==> config.mk <==
export PLATFORM = ihp-sg13g2
export DESIGN_NAME = vm2002_change_dispenser
export DESIGN_NICKNAME = d
export VERILOG_FILES = /design/src/rtl/vm2002_change_dispenser.sv
export SDC_FILE = /design/constraint.sdc
export NUM_CORES = 1
export LEC_CHECK = 0
export BUFFER_PORTS_ARGS = -buffer_cell sg13g2_buf_2
export CORE_MARGIN = 20
export CORE_UTILIZATION = 45
export DETAILED_ROUTE_END_ITERATION = 7
export PLACE_DENSITY = 0.65
export SYNTH_ARGS = -nofsm -noshare
export SYNTH_HDL_FRONTEND = slang
export SYNTH_SLANG_ARGS = --single-unit
==> constraint.sdc <==
create_clock -name clk -period 2.2 [get_ports clk]
set_clock_uncertainty 0.2 [all_clocks]
set_input_delay 0.44 -clock clk [delete_from_list [all_inputs] [get_ports clk]]
set_output_delay 0.44 -clock clk [all_outputs]
set_load 0.05 [all_outputs]
==> src/rtl/vm2002_change_dispenser.sv <==
`default_nettype none
// ============================================================================
// Module   : vm2002_change_dispenser
// Purpose  : Greedy coin payout engine (quarter/dime/nickel) with a
//            valid/ack hopper handshake and saturating coin inventories.
//            Optional hopper-ack timeout: define VM_CHANGE_TIMEOUT_EN.
// Revision : 1.0 - initial release
// ============================================================================
module vm2002_change_dispenser #(
    parameter int CNT_W       = 6,
    parameter int INIT_CNT    = 10,
    parameter int ACK_TIMEOUT = 255
) (
    input  logic             clk,
    input  logic             hrst,
    input  logic             srst,
    input  logic             bal_valid,
    output logic             bal_ready,
    input  logic [15:0]      balance,
    output logic             coin_valid,
    output logic [1:0]       coin,
    input  logic             coin_ack,
    input  logic             restock,
    input  logic [1:0]       restock_coin,
    input  logic [CNT_W-1:0] restock_count,
    output logic [CNT_W-1:0] nickel_cnt,
    output logic [CNT_W-1:0] dime_cnt,
    output logic [CNT_W-1:0] quarter_cnt,
    output logic [15:0]      remaining,
    output logic             done,
    output logic             short_change,
    output logic             timeout_err
);

    localparam logic [1:0] c_S_IDLE   = 2'd0;
    localparam logic [1:0] c_S_SELECT = 2'd1;
    localparam logic [1:0] c_S_ISSUE  = 2'd2;
    localparam logic [1:0] c_S_FINISH = 2'd3;

    localparam logic [1:0] c_COIN_NONE    = 2'b00;
    localparam logic [1:0] c_COIN_NICKEL  = 2'b01;
    localparam logic [1:0] c_COIN_DIME    = 2'b10;
    localparam logic [1:0] c_COIN_QUARTER = 2'b11;

    localparam logic [CNT_W-1:0] c_CNT_MAX  = {CNT_W{1'b1}};
    localparam logic [CNT_W-1:0] c_CNT_INIT = CNT_W'(INIT_CNT);

    logic [1:0]       r_state;
    logic             r_bal_ready;
    logic             r_coin_valid;
    logic [1:0]       r_coin;
    logic [15:0]      r_remaining;
    logic             r_done;
    logic             r_short;
    logic [CNT_W-1:0] r_nickel_cnt;
    logic [CNT_W-1:0] r_dime_cnt;
    logic [CNT_W-1:0] r_quarter_cnt;

    logic w_ack_take;
    logic w_dec_n, w_dec_d, w_dec_q;
    logic w_add_n, w_add_d, w_add_q;

    function automatic logic [15:0] f_coin_value(input logic [1:0] code);
        case (code)
            c_COIN_NICKEL:  return 16'd5;
            c_COIN_DIME:    return 16'd10;
            c_COIN_QUARTER: return 16'd25;
            default:        return 16'd0;
        endcase
    endfunction

    // The extra headroom bit keeps count - 1 + add from wrapping before saturation.
    function automatic logic [CNT_W-1:0] f_next_cnt(input logic [CNT_W-1:0] cnt,
                                                    input logic             dec,
                                                    input logic             add_en,
                                                    input logic [CNT_W-1:0] add);
        logic [CNT_W:0] sum;
        sum = {1'b0, cnt} + (add_en ? {1'b0, add} : {(CNT_W+1){1'b0}})
              - {{CNT_W{1'b0}}, dec};
        if (sum > {1'b0, c_CNT_MAX})
            return c_CNT_MAX;
        return sum[CNT_W-1:0];
    endfunction

    // An abort in the same cycle as an ack leaves the inventory untouched.
    assign w_ack_take = (r_state == c_S_ISSUE) && coin_ack && !srst;
    assign w_dec_n    = w_ack_take && (r_coin == c_COIN_NICKEL);
    assign w_dec_d    = w_ack_take && (r_coin == c_COIN_DIME);
    assign w_dec_q    = w_ack_take && (r_coin == c_COIN_QUARTER);
    assign w_add_n    = restock && (restock_coin == c_COIN_NICKEL);
    assign w_add_d    = restock && (restock_coin == c_COIN_DIME);
    assign w_add_q    = restock && (restock_coin == c_COIN_QUARTER);

`ifdef VM_CHANGE_TIMEOUT_EN
    localparam int c_TMO_W = ($clog2(ACK_TIMEOUT + 1) > 8) ? $clog2(ACK_TIMEOUT + 1) : 8;
    logic [c_TMO_W-1:0] r_tmo;
    logic               r_timeout_err;
    assign timeout_err = r_timeout_err;
`else
    logic [31:0] w_unused_tmo;
    assign w_unused_tmo = ACK_TIMEOUT;
    assign timeout_err  = 1'b0;
`endif

    always_ff @(posedge clk) begin
        if (hrst) begin
            r_state       <= c_S_IDLE;
            r_bal_ready   <= 1'b1;
            r_coin_valid  <= 1'b0;
            r_coin        <= c_COIN_NONE;
            r_remaining   <= 16'd0;
            r_done        <= 1'b0;
            r_short       <= 1'b0;
            r_nickel_cnt  <= c_CNT_INIT;
            r_dime_cnt    <= c_CNT_INIT;
            r_quarter_cnt <= c_CNT_INIT;
`ifdef VM_CHANGE_TIMEOUT_EN
            r_tmo         <= '0;
            r_timeout_err <= 1'b0;
`endif
        end else begin
            r_done        <= 1'b0;
            r_short       <= 1'b0;
            r_nickel_cnt  <= f_next_cnt(r_nickel_cnt,  w_dec_n, w_add_n, restock_count);
            r_dime_cnt    <= f_next_cnt(r_dime_cnt,    w_dec_d, w_add_d, restock_count);
            r_quarter_cnt <= f_next_cnt(r_quarter_cnt, w_dec_q, w_add_q, restock_count);
`ifdef VM_CHANGE_TIMEOUT_EN
            r_timeout_err <= 1'b0;
`endif
            if (srst && (r_state != c_S_IDLE)) begin
                r_state      <= c_S_IDLE;
                r_bal_ready  <= 1'b1;
                r_coin_valid <= 1'b0;
                r_coin       <= c_COIN_NONE;
            end else begin
                case (r_state)
                    c_S_IDLE: begin
                        if (bal_valid && r_bal_ready) begin
                            r_remaining <= balance;
                            r_bal_ready <= 1'b0;
                            r_state     <= c_S_SELECT;
                        end
                    end
                    c_S_SELECT: begin
                        if (r_remaining == 16'd0) begin
                            r_done  <= 1'b1;
                            r_state <= c_S_FINISH;
                        end else if (r_remaining >= 16'd25 && r_quarter_cnt != '0) begin
                            r_coin       <= c_COIN_QUARTER;
                            r_coin_valid <= 1'b1;
                            r_state      <= c_S_ISSUE;
                        end else if (r_remaining >= 16'd10 && r_dime_cnt != '0) begin
                            r_coin       <= c_COIN_DIME;
                            r_coin_valid <= 1'b1;
                            r_state      <= c_S_ISSUE;
                        end else if (r_remaining >= 16'd5 && r_nickel_cnt != '0) begin
                            r_coin       <= c_COIN_NICKEL;
                            r_coin_valid <= 1'b1;
                            r_state      <= c_S_ISSUE;
                        end else begin
                            r_short <= 1'b1;
                            r_state <= c_S_FINISH;
                        end
`ifdef VM_CHANGE_TIMEOUT_EN
                        r_tmo <= c_TMO_W'(ACK_TIMEOUT);
`endif
                    end
                    c_S_ISSUE: begin
                        if (coin_ack) begin
                            r_remaining  <= r_remaining - f_coin_value(r_coin);
                            r_coin       <= c_COIN_NONE;
                            r_coin_valid <= 1'b0;
                            r_state      <= c_S_SELECT;
                        end
`ifdef VM_CHANGE_TIMEOUT_EN
                        else if (r_tmo < c_TMO_W'(2)) begin
                            r_coin        <= c_COIN_NONE;
                            r_coin_valid  <= 1'b0;
                            r_timeout_err <= 1'b1;
                            r_bal_ready   <= 1'b1;
                            r_state       <= c_S_IDLE;
                        end else begin
                            r_tmo <= r_tmo - 1'b1;
                        end
`endif
                    end
                    default: begin
                        r_bal_ready <= 1'b1;
                        r_state     <= c_S_IDLE;
                    end
                endcase
            end
        end
    end

    assign bal_ready    = r_bal_ready;
    assign coin_valid   = r_coin_valid;
    assign coin         = r_coin;
    assign remaining    = r_remaining;
    assign done         = r_done;
    assign short_change = r_short;
    assign nickel_cnt   = r_nickel_cnt;
    assign dime_cnt     = r_dime_cnt;
    assign quarter_cnt  = r_quarter_cnt;

endmodule
`default_nettype wire

* After elaboration in Yosys (flattened, before gate mapping)
Index checks and enable logic that the tools add are counted.
** Storage, ports and cells
- Flip-flop bits (word level) :: 42
- Output and inout bits :: 41
- Logic and storage cells :: 114
** Cells by class
- Eq/ne operators :: 12
- Order comparisons :: 6
- Bitwise gates (word level) :: 3
- Reduce and logical (&&, ||, !) cells :: 30
- $add $sub $neg :: 7
- Mux-type cells :: 46
** Operators with widths (count)
- $mux W16 :: 6
- $mux W6 :: 9
- $pmux W16 S2 :: 1
- $add A6 B6 Y7 :: 3
- $gt A7 B6 Y1 const B :: 3
- $sub A7 B1 Y7 :: 3
- $mux W1 :: 18
- $reduce_bool A6 Y1 :: 3
- $ge A16 B3 Y1 const B :: 1
- $ge A16 B4 Y1 const B :: 1
- $ge A16 B5 Y1 const B :: 1
- $logic_not A16 Y1 :: 1
- $sub A16 B16 Y16 :: 1
- $pmux W5 S3 :: 1
- $mux W2 :: 7
- $logic_and A1 B1 Y1 :: 13
- $eq A2 B2 Y1 const B :: 5
- $reduce_and A4 Y1 :: 2
- $eq A2 B1 Y1 const B :: 3
- $ne A2 B2 Y1 const B :: 3
- $pmux W2 S3 :: 1
- $reduce_bool A2 Y1 :: 3
- $reduce_or A6 Y1 :: 1
- $ne A4 B4 Y1 const B :: 1
- other kinds (8) :: 13

* Logic depth before layout (Yosys ltp)
Gate-level depths: netlist (run 1).
- Word-level depth :: 9
- Mapped depth :: 11

* Least setup slack after synthesis (run 1)
OpenSTA, ideal clock, no wires.
- Kind :: input -> register
- Start :: in restock_coin[1]
- End :: reg r_nickel_cnt[0], in the netlist nickel_cnt[0]
- Arrival time :: 1.554 ns
- Stages on the path :: 10
- Setup slack :: 0.319 ns
- Cell sequence :: nand3b_1 -> buf_1 -> buf_2 -> a221oi_1 -> a21o_1 -> a21oi_1 -> or2_1 -> a221oi_1 -> mux2_2 -> a21oi_1
** On the way
- Cells in the longest elaborated chain, start to end :: 9
** Ends and longest elaborated chain
- start: declaration :: RTL line 24 : input logic [1:0] restock_coin,
- $eq A2 B1 Y1 * :: RTL line 90 : assign w_add_n = restock && (restock_coin == c_COIN_NICKEL);
- $logic_and A1 B1 Y1 * :: RTL line 90
- $mux W6 * :: RTL line 78 : sum = {1'b0, cnt} + (add_en ? {1'b0, add} : {(CNT_W+1){1'b0}})
- $add A6 B6 Y7 * :: RTL line 78
- $sub A7 B1 Y7 * :: RTL line 79 : - {{CNT_W{1'b0}}, dec};
- $gt A7 B6 Y1 :: RTL line 80 : if (sum > {1'b0, c_CNT_MAX})
- $mux W1 :: RTL line 80
- $mux W1 :: RTL line 106 : if (hrst) begin
- $mux W6 * :: RTL line 82 : return sum[CNT_W-1:0];
- end signal: assignment :: RTL line 114 : r_nickel_cnt <= c_CNT_INIT;
- end signal: assignment :: RTL line 124 : r_nickel_cnt <= f_next_cnt(r_nickel_cnt, w_dec_n, w_add_n, restock_count);
- end: declaration :: RTL line 55 : logic [CNT_W-1:0] r_nickel_cnt;
Mark *: on every way between the ends. The rest lies on a longest branch, timed or not. The select of a mux whose other input is x is not followed.
A chain may end at the register's enable or synchronous reset.

* Final worst setup path (run 1)
- Start :: reg r_remaining[1], in the netlist remaining[1]
- End :: reg r_remaining[14], in the netlist remaining[14]
** On the way
- Cells in the longest elaborated chain, start to end :: 3
** Ends and longest elaborated chain
- start: declaration :: RTL line 52 : logic [15:0] r_remaining;
- start signal: assignment :: RTL line 139 : r_remaining <= balance;
- start signal: assignment :: RTL line 170 : r_remaining <= r_remaining - f_coin_value(r_coin);
- $sub A16 B16 Y16 :: RTL line 170
- $mux W16 :: RTL line 169 : if (coin_ack) begin
- $pmux W16 S2 :: RTL line 136 : case (r_state)
No other way between the ends. The select of a mux whose other input is x is not followed.

==> impl_summary.md, run 1 <==
STA
Setup repair after global routing left no endpoint under its margin. The worst slew margin relative to its limit is 85.9%. The count of final max-slew check failures was 0. Setup violations remaining at the end of the flow were counted as 0. The timing-limited maximum frequency is 503 MHz. The period utilization is 90.4%. The max-fanout violation count is 0. Setup total negative slack on the finished layout was measured at 0 ns. The number of hold violations in the final report was 0. The post-layout minimum cycle time is 1.99 ns. For the pin with the worst max-slew slack, the measured transition is 0.354 ns.

Synthesis
The dominant register cell in the synthesized netlist is dfrbpq_1. After technology mapping, the gate count stands at 597. The synthesized area per cell is 12.6 µm². Synthesis instantiated 37 different standard cells from the library. The synthesized design spends more area on one cell type than any other, namely dfrbpq_1. The area share of the leading cell type in the synthesized netlist is 27.3%. The number of synthesized register bits is 42. In the post-synthesis netlist, the biggest area contributors are dfrbpq_1 27%, o21ai_1 8.3%, xnor2_1 8.1%, a21oi_1 6.5%, buf_1 4.4%. Summing every instance area after synthesis gives 7530 µm². For this run, the number of Yosys warnings is 1. The portion of the post-synthesis area used by sequential elements is 27.3%.

Cells and area
Leaving out fill and tap cells, the most frequent cell in the layout is buf_2. In the layout the commonest cells are 75 x buf_2, 69 x o21ai_1, 54 x a21oi_1, 54 x buf_1, 47 x inv_1. The repair_antennas step left the layout with diodes totalling 0. The area growth from synthesis to layout is 12.5%. At the end of the flow the core is filled with cells to 52.6%. The share of layout cells above drive strength 1 is 14.0%. The number of nets in the final layout is 746.

Clock tree
For this design, the CTS-stage hold fixing added 0 buffers. Counting the buffers created by CTS gives 9. The number of buffers inserted by post-CTS setup repair is 0. Clock-pin slew was measured on the worst setup and hold paths at 0.05 ns.

The clock tree from TritonCTS is built. The clock root buffer master is buf_4. Post-CTS repair changed the size of 0 cells. The clock network latency to the later pin of the worst-skew pair is 0.24 ns. The H-tree depth reported by CTS is 3. The longest clock path from root to sink contains 2 buffers. The clock net in this run drives a total of 42 sinks.

Power
The clock network is responsible for 11.0% of the overall power. The peak supply drop is 6.18 mV. The proportion of total power due to net switching is 39.6%. The internal portion of the total power is 1980 µW. The fraction of power consumed by combinational cells is 46.6%. For this design the ratio of total power to cell area is 388 nW/µm².

The static leakage power is 0.501 µW. The sequential share of power is 42.5%. The net switching power is 1300 µW.

Critical path
Traced cell by cell, the critical path runs through o21ai_1 > a21oi_1 > o21ai_1 > a21o_1 > nand4_1 > nor4_2 > nor3_1 > nor4_2. Together, buffers and inverters on the worst path number 0. The kind of cell with the highest combined delay along the critical path is compound AO/OA/AOI/OAI gates.

The type of element capturing the critical path is a register. The worst setup path is of the register to register kind. For the worst setup path, the data required time is 2.10 ns. For this run, the slowest stage of the critical path takes 0.33 ns. In this run the worst path has a maximum fanout of 8. Data on the critical path arrives at its endpoint at 1.89 ns.

The minimum setup slack among reg-to-reg paths is 0.21 ns. The type of element launching the critical path is a register. The master of the slowest instance on the critical path is nand4_1.

Place
The post-detailed-placement half-perimeter wirelength is 13700 µm. Routability-driven placement finished with a final weighted congestion of 0.524. The count of buffers inserted at the top-level ports is 69.

Job
Across the run, the number of max-cap violations was 0.

Detailed routing
For this block, the via count after detailed routing is 4382. After the first detailed-routing iteration, the DRC count stood at 240. The average detailed-routed wire length per instance is 23.6 µm. The ratio of routed vias to standard cells is 6.09.

For this run, the detailed router's first-pass iteration total came to 4. Wire segments on Metal3 add up to 7370 µm in the final route. The top routing layer in use is Metal5.

The routed design has 17000 µm of wire. The post-route Metal2 wirelength is 9010 µm. The count of nets left with antenna violations once routing finished came out at 0. After detailed routing, the number of remaining DRC violations is 0. The Metal4 layer wire length in the routed design is 584 µm.

GRT
The via count of the first global-routing pass is 4294. The first global-routing pass estimated 26800 µm of wire. The total congestion overflow after global routing is 0. The total global-route track usage is 8.08%.

The pin count of the biggest net entering global routing is 9. The number of antenna violations at the first check in global routing is 0.

Floorplanning
The height of the die is 169 µm. The number of placement rows is 33. The total die area is 28700 µm². The total area inside the core boundary comes to 16100 µm². The flow inserted 0 tap cells. The initial cell density of the core is 46.7%. In this run the horizontal extent of the chip is 169 µm. Pin placement for this block handled 71 I/O pins.

Min path
The worst min-delay path category is register to register.

Outcome
The flow ran to the end, and the final reports show no timing, DRC or antenna violations.
-- worst paths after layout --
| kind | to | start | cells after the start |
|---|---|---|---|
| worst min register to register | coin_valid | coin_valid | 2 |
| worst max-delay path | remaining[14] | remaining[1] | 8 |
| worst max register to register | remaining[14] | remaining[1] | 8 |
| worst min-delay path | coin_valid | coin_valid | 2 |
-- synthesized netlist by cell type (all sizes together) (10+ instances only) --
cell / instances
a22oi: 17
nor4: 10
nor2: 48
nand2: 37
a21o: 16
dfrbpq: 42
a21oi: 58
nand3: 23
and2: 11
nand2b: 13
o21ai: 69
buf: 62
xnor2: 42
nand4: 16
inv: 41
a221oi: 15
nor3: 25
and3: 12
-- worst reg2reg max path, stage delays in order, from the launching register on --
cell and delay, ns:
dfrbpq_1 0.25, o21ai_1 0.20, a21oi_1 0.11, o21ai_1 0.18, a21o_1 0.23, nand4_1 0.33
nor4_2 0.15, nor3_1 0.07, nor4_2 0.12
-- power groups by stage --
stage / Combinational, µW / Clock, µW / Sequential (µW)
after floorplan: 999 / 0 / 1580
after global placement: 1500 / 0 / 1410
after detailed placement: 1520 / 0 / 1410
after CTS: 1530 / 378 / 1400
after global routing: 1670 / 410 / 1420
final: 1530 / 360 / 1400
-- cell families after synthesis --
kind of cell / after synthesis / share of synthesized area, %
flip-flops: 42 / 27.3
AND/OR/NAND/NOR: 224 / 27.7
buffers and inverters: 103 / 10.8
other: 2 / 0.193
AO/OA/AOI/OAI: 175 / 23.6
multiplexers: 8 / 1.98
XOR/XNOR: 43 / 8.29
-- stage by stage --
stage	hold slack, ns	cell area (µm²)	instances	power [µW]	setup slack [ns]
finish	0.110	8470	720	3290	0.211
global placement	0.0893	8300	705	2900	0.136
detailed placement	0.100	8300	705	2930	0.0799
CTS	0.115	8470	720	3300	0.244
global route	0.140	8470	720	3500	0.108
floorplan	0.220	7820	638	2580	0.319
-- layer usage --
| layer | up-vias | track usage [%] |
|---|---|---|
| Metal2 | 1954 | 20.8 |
| Metal1 | 2301 | - |
| Metal4 | 4 | 0.193 |
| Metal3 | 123 | 12.4 |
| Metal5 | - | 0 |
-- state kept, by name (all words and copies together) (netlist names) --
name	flops
nickel_cnt	6
remaining	16
done	1
quarter_cnt	6
r_state	2
bal_ready	1
dime_cnt	6
coin_valid	1
coin	2
short_change	1
-- cell type report --
cell class                 count  area (µm²)
clock buffer                   9         131
clock inverter                 6        32.7
fill                        1003        7640
inverter                      41         223
multi-input combinational    450        4640
sequential                    42        2060
tie                           43         312
timing repair buffer         129        1070
Power figures use the tool's default switching activity.
==> inputs of run 2 (changes only) <==
--- a/config.mk
+++ b/config.mk
@@ -7,5 +7,4 @@
 export LEC_CHECK = 0
 export BUFFER_PORTS_ARGS = -buffer_cell sg13g2_buf_2
-export CORE_MARGIN = 20
 export CORE_UTILIZATION = 45
 export DETAILED_ROUTE_END_ITERATION = 7
==> constraint.sdc (replaced) <==
create_clock -name clk -period 2.2 [get_ports clk]
set_clock_uncertainty 0.2 [all_clocks]
set_input_delay 0.11 -clock clk [delete_from_list [all_inputs] [get_ports clk]]
set_output_delay 0.11 -clock clk [all_outputs]
set_load 0.05 [all_outputs]
==> impl_summary.md, run 2 (same netlist as run 1, synthesis figures left out) <==
STA
The count of final max-slew check failures came to 0 (unchanged). The pin slew with the least headroom to its limit is 0.412 ns (+0.0581 ns). The worst slew margin relative to its limit is 83.6% (-2.3 points). The final setup violation count was 0 (unchanged).

The max-fanout violation count is 0 (unchanged). Setup repair after global routing left no endpoint under its margin. The summed negative setup slack over all endpoints is 0 ns (unchanged).

The post-layout minimum cycle time came to 2.10 ns (+0.111 ns). The period utilization is 95.5% (+5.1 points). The number of hold violations in the final report is 0 (unchanged). The timing-limited maximum frequency was 476 MHz (-5.3%).

Place
The placed instance count was 691 (-2.0%). The placed cell area is 8190 µm² (-1.4%). The weighted congestion reported at the end of routability-driven placement was 0.500 (-4.4%). The count of buffers inserted at the top-level ports is 69 (unchanged). The post-detailed-placement half-perimeter wirelength was 13100 µm (-4.2%).

Critical path
The highest cell delay on the worst timing path was 0.38 ns (+0.05 ns). The minimum setup slack among reg-to-reg paths is 0.17 ns (-0.04 ns). The type of element capturing the critical path is a register.

The worst setup path endpoint is remaining[4]. The worst setup path startpoint is coin_ack. The data required time at the worst endpoint was 2.12 ns (+0.02 ns). The worst reg2reg path depth is 8 (unchanged).

The largest delay contributor family on the critical path is buffers and inverters. The number of buffer and inverter instances along the worst setup path came to 4 (+4). On the critical path, the stage with the largest delay is an instance of dlygate4sd3_1. The signal arrival time at the worst endpoint is 2.02 ns (+0.13 ns).

The signal on the critical path passes through dlygate4sd3_1 > buf_2 > nor2b_2 > nand2_1 > o21ai_1 > nor2b_1 > buf_1 > nand2_1 > a21oi_1 > dlygate4sd3_1. STA classifies the critical path startpoint as an input pin. The top fanout value on the critical path was 8 (unchanged).

The terminus of the critical flop-to-flop path is nickel_cnt[5]. The path type of the worst setup path is input pin to register. The reg-to-reg startpoint is coin[0].

The instance count on the critical path came to 10 (+2).

Cells and area
The number of nets in the final layout is 751 (+0.67%). The number of antenna cells inserted is 0 (unchanged). The number of flip-flops in the largest register came to 16 (unchanged). The final standard cell utilization of the core was 54.0% (+1.4 points). The synthesis-to-finish area growth is 15.1%. The count of placed standard cells in the final layout, fillers left out is 725 (+0.69%). In the layout the commonest cells are 69 x o21ai_1, 69 x buf_2, 54 x a21oi_1, 47 x inv_1. The share of layout cells above drive strength 1 came to 13.1% (-0.92 points). The post-route cell area came to 8660 µm² (+2.3%).

Clock tree
The CTS buffer count is 9 (unchanged). The clock-pin slew on the worst setup and hold paths is 0.05 ns (about the same). The clock network latency to the later pin of the worst-skew pair is 0.24 ns (about the same). The deepest clock path buffer count came to 2 (unchanged). The number of sinks handled by clock tree synthesis is 42 (unchanged).

The H-tree depth reported by CTS was 3 (unchanged). Clock tree synthesis selected as its root buffer the cell buf_4. TritonCTS built the clock tree. The number of buffers inserted by post-CTS setup repair came to 0 (unchanged).

GRT
The wire length of the first global-routing pass is 26900 µm (+0.16%). The pin count of the biggest net entering global routing came to 9 (unchanged). The total congestion overflow after global routing is 0 (unchanged). The total global-route track usage was 8.45% (+0.38 points).

The number of antenna violations at the first check in global routing came to 0 (unchanged). The via count of the first global-routing pass was 4409 (+2.7%).

Detailed routing
The average detailed-routed wire length per instance is 22.8 µm (-3.6%). The Metal4 layer wire length in the routed design came to 439 µm (-25%). The routed wire length on Metal3 is 7230 µm (-2.0%).

The ratio of routed vias to standard cells is 6.09 (about the same). The wire length reported by the detailed router is 16500 µm (-2.9%). The residual DRC count came to 0 (unchanged). The post-route Metal2 wirelength is 8810 µm (-2.3%). The initial detailed-routing violation count is 282 (+18%).

The number of detailed-routing iterations run before antenna repair is 4 (unchanged). The post-route antenna net violation count is 0 (unchanged). The via count of the routed design is 4413 (+0.71%).

Power
The total power of the final layout is 3270 µW (-0.49%). The static leakage power was 0.493 µW (-1.5%). The peak supply drop came to 7.95 mV (+29%).

The total power density per cell area is 377 nW/µm² (-2.8%).

Outcome
The run finished with clean final reports.

Floorplanning
The initial cell density of the core came to 46.9% (+0.17 points). The well-tap cell count came to 0 (unchanged). The number of placement rows is 33 (unchanged). The height of the die was 164 µm (-3.0%). The horizontal die dimension is 164 µm (-3.0%).

The placeable core region is 16000 µm² (-0.37%). The count of boundary I/O pins is 71 (unchanged). The total die area is 27000 µm² (-5.8%).

Min path
The worst min-delay path category is input pin to register.

Job
The number of max-capacitance violations reported is 0 (unchanged).
==> run 2: cell count changes in the layout (fill, tap and decap cells not counted) <==
cell / delta
dlygate4sd3_1: +19
buf_1: -8
buf_2: -6
==> run 2: how the worst min path moves through the flow <==
stage	slack, ns	cells after the start	endpoint	start
finish	0.04	4	dime_cnt[1]	restock_count[1]
global route	0.03	4	dime_cnt[1]	restock_count[1]
CTS	0.02	4	dime_cnt[1]	restock_count[1]
detailed placement	0.1	2	coin_valid	coin_valid
global placement	0.09	2	coin_valid	coin_valid
floorplan	0.02	2	remaining[9]	balance[9]
==> run 2: metrics by stage <==
| step | hold WS (ns) | setup slack, ns |
|---|---|---|
| 6_report | 0.0371 | 0.0997 |
| 5_1_grt | 0.0349 | 0.0201 |
| 4_1_cts | 0.0174 | 0.160 |
| 3_5_place_dp | 0.0988 | 0.237 |
| 3_3_place_gp | 0.0921 | 0.267 |
| 2_1_floorplan | 0.0199 | 0.325 |
==> run 2: what timing repair did <==
action	CTS	global route
resized for setup	0	0
endpoints found under the hold margin	20	0
hold buffers	19	0
==> run 2: worst register-to-register path: stages (launching register included) <==
cell and delay, ns:
dfrbpq_1 0.26, nor2b_2 0.20, nand3_1 0.29, a21oi_1 0.18
a22oi_1 0.14, or2_1 0.17, a221oi_1 0.13, mux2_2 0.26
a21oi_1 0.08
==> run 2: layout make-up <==
cell class	count	area, µm²
fill	968	7380
multi-input combinational	450	4640
sequential	42	2060
timing repair buffer	134	1270
tie	43	312
inverter	41	223
clock buffer	9	131
clock inverter	6	32.7
==> run 2: metal layers <==
| layer | global-route usage [%] | share of wire (%) | up-vias |
|---|---|---|---|
| Metal3 | 13.3 | 44 | 81 |
| Metal4 | 0 | 2.7 | 2 |
| Metal2 | 21.4 | 53 | 2021 |
| Metal1 | - | - | 2309 |
| Metal5 | 0 | 0.12 | - |
==> run 2: report_power, final <==
group / internal (µW) / switching, µW
combinational: 591 / 935
sequential: 1240 / 150
clock: 159 / 190
total: 1990 / 1280
==> inputs of run 3 (changes only) <==
CORE_ASPECT_RATIO = 0.5   (was not set)
==> impl_summary.md, run 3 (same netlist as run 1, synthesis figures left out) <==
Outcome
The flow ran to the end, and the final reports show no timing, DRC or antenna violations.

Cells and area
The number of flip-flops in the largest register is 16 (unchanged). In the layout the commonest cells are 73 x buf_2, 69 x o21ai_1, 54 x a21oi_1, 47 x inv_1, 46 x nor2_1. The most common library cell in the layout ignoring fill and taps is buf_2. The share of layout cells above drive strength 1 came to 13.8% (+0.68 points).

The number of nets in the final layout is 744 (-0.93%). The number of antenna cells inserted came to 0 (unchanged). Relative to the synthesized area, the layout overhead comes to 14.8%.

Floorplanning
The count of boundary I/O pins is 71 (unchanged). The total die area came to 27600 µm² (+2.0%). The horizontal die dimension came to 218 µm (+33%). The well-tap cell count is 0 (unchanged). The placeable core region is 15900 µm² (-1.2%). The initial cell density of the core is 47.5% (+0.56 points).

The height of the die is 126 µm (-23%). The number of placement rows is 23 (-30%).

STA
Setup repair after global routing left no endpoint under its margin. The summed negative setup slack over all endpoints is 0 ns (unchanged). The period utilization is 94.5% (-0.92 points).

The timing-limited maximum frequency is 481 MHz (+0.97%). The post-route worst hold slack is 0.0214 ns (-0.0157 ns). The worst slew margin relative to its limit is 82.5% (-1.0 points).

The number of hold violations in the final report came to 0 (unchanged). The post-layout minimum cycle time is 2.08 ns (-0.0202 ns). The max-fanout violation count was 0 (unchanged). The count of final max-slew check failures is 0 (unchanged). The final setup violation count is 0 (unchanged). The smallest setup slack after layout came to 0.120 ns (+0.0202 ns). The pin slew with the least headroom to its limit was 0.438 ns (+0.0256 ns).

Place
The weighted congestion reported at the end of routability-driven placement is 0.495 (-1.0%). The count of buffers inserted at the top-level ports is 69 (unchanged). The post-detailed-placement half-perimeter wirelength is 13200 µm (+0.56%). The worst-case setup slack after placement is 0.240 ns (+0.00351 ns).

Clock tree
The clock-pin slew on the worst setup and hold paths is 0.03 ns (-0.02 ns). Clock tree synthesis selected as its root buffer the cell buf_8. The H-tree depth reported by CTS was 3 (unchanged). The CTS buffer count is 9 (unchanged). The clock network latency to the later pin of the worst-skew pair came to 0.18 ns (-0.06 ns). The deepest clock path buffer count was 2 (unchanged). The clock tree from TritonCTS is built. The number of sinks handled by clock tree synthesis is 42 (unchanged).

Detailed routing
The initial detailed-routing violation count is 226 (-20%). The residual DRC count was 0 (unchanged). The number of detailed-routing iterations run before antenna repair is 5 (+1).

The ratio of routed vias to standard cells was 6.02 (-1.1%). The average detailed-routed wire length per instance was 23.2 µm (+2.0%). The post-route antenna net violation count came to 0 (unchanged). The via count of the routed design is 4324 (-2.0%).

The wire length reported by the detailed router was 16700 µm (+1.1%).

Min path
The min-delay analysis places its worst path in the category input pin to register.

Critical path
The data required time at the worst endpoint is 2.04 ns (-0.08 ns). The signal arrival time at the worst endpoint came to 1.92 ns (-0.10 ns). The worst setup path is captured at a register. The worst setup path is of the input pin to register kind. The top fanout value on the critical path was 7 (-1). The type of element launching the critical path is an input pin. The minimum setup slack among reg-to-reg paths was 0.21 ns (+0.04 ns).

Power
The static leakage power is 0.486 µW (-1.5%). The total power of the final layout was 3450 µW (+5.4%). The peak supply drop is 7.73 mV (-2.7%). The total power density per cell area is 399 nW/µm² (+5.7%).

GRT
The via count of the first global-routing pass is 4382 (-0.61%). The wire length of the first global-routing pass is 26800 µm (-0.35%). The total global-route track usage was 8.19% (-0.26 points). The pin count of the biggest net entering global routing was 9 (unchanged).

The number of antenna violations at the first check in global routing was 0 (unchanged). The total congestion overflow after global routing is 0 (unchanged).

Job
The number of max-capacitance violations reported came to 0 (unchanged).
## run 3: worst max-delay path, cell delays in order
cell,delay (ns)
dlygate4sd3_1,0.35
buf_2,0.09
nor2b_2,0.18
buf_2,0.16
nand3_1,0.14
buf_1,0.17
nand4_1,0.09
nand3_1,0.12
nor2_2,0.11
o21ai_1,0.09
mux2_1,0.23
nand3_1,0.10
## run 3: path summary, 6_finish.rpt
| check | from | end | cells after the start |
|---|---|---|---|
| worst max-delay path | coin_ack | quarter_cnt[3] | 12 |
| worst min-delay path | balance[14] | remaining[14] | 3 |
| worst min register to register | coin_valid | coin_valid | 2 |
| worst max register to register | remaining[1] | remaining[14] | 8 |
## run 3: cell type report
cell class | instances | area, µm²
Clock buffer | 9 | 212
Clock inverter | 6 | 32.7
Fill cell | 949 | 7220
Inverter | 41 | 223
Multi-Input combinational cell | 450 | 4640
Sequential cell | 42 | 2060
Tie cell | 43 | 312
Timing Repair Buffer | 127 | 1160
## run 3: metal layers
| metal | GRT usage, % | routed length [µm] | up-vias |
|---|---|---|---|
| Metal3 | 14.1 | 8100 | 46 |
| Metal1 | - | - | 2299 |
| Metal4 | 0 | 197 | 0 |
| Metal2 | 19.2 | 8380 | 1979 |
| Metal5 | 0 | 0 | - |
## run 3: stage by stage
stage	area [µm²]	cells	utilization [%]
2_1_floorplan	7820	638	-
3_3_place_gp	8200	691	51.7
3_5_place_dp	8200	691	51.7
4_1_cts	8640	718	54.5
5_1_grt	8640	718	54.5
6_report	8640	718	54.5
## run 3: power breakdown
group / internal (µW) / switching, µW
clock: 309 / 217
combinational: 586 / 926
sequential: 1250 / 160
## run 3: repair_timing
action | 4_1_cts | 5_1_grt
setup endpoints to repair | 0 | 0
setup buffers | 0 | 0
gates resized for setup | 0 | 0
hold buffers | 12 | 0
hold endpoints to repair | 12 | 0
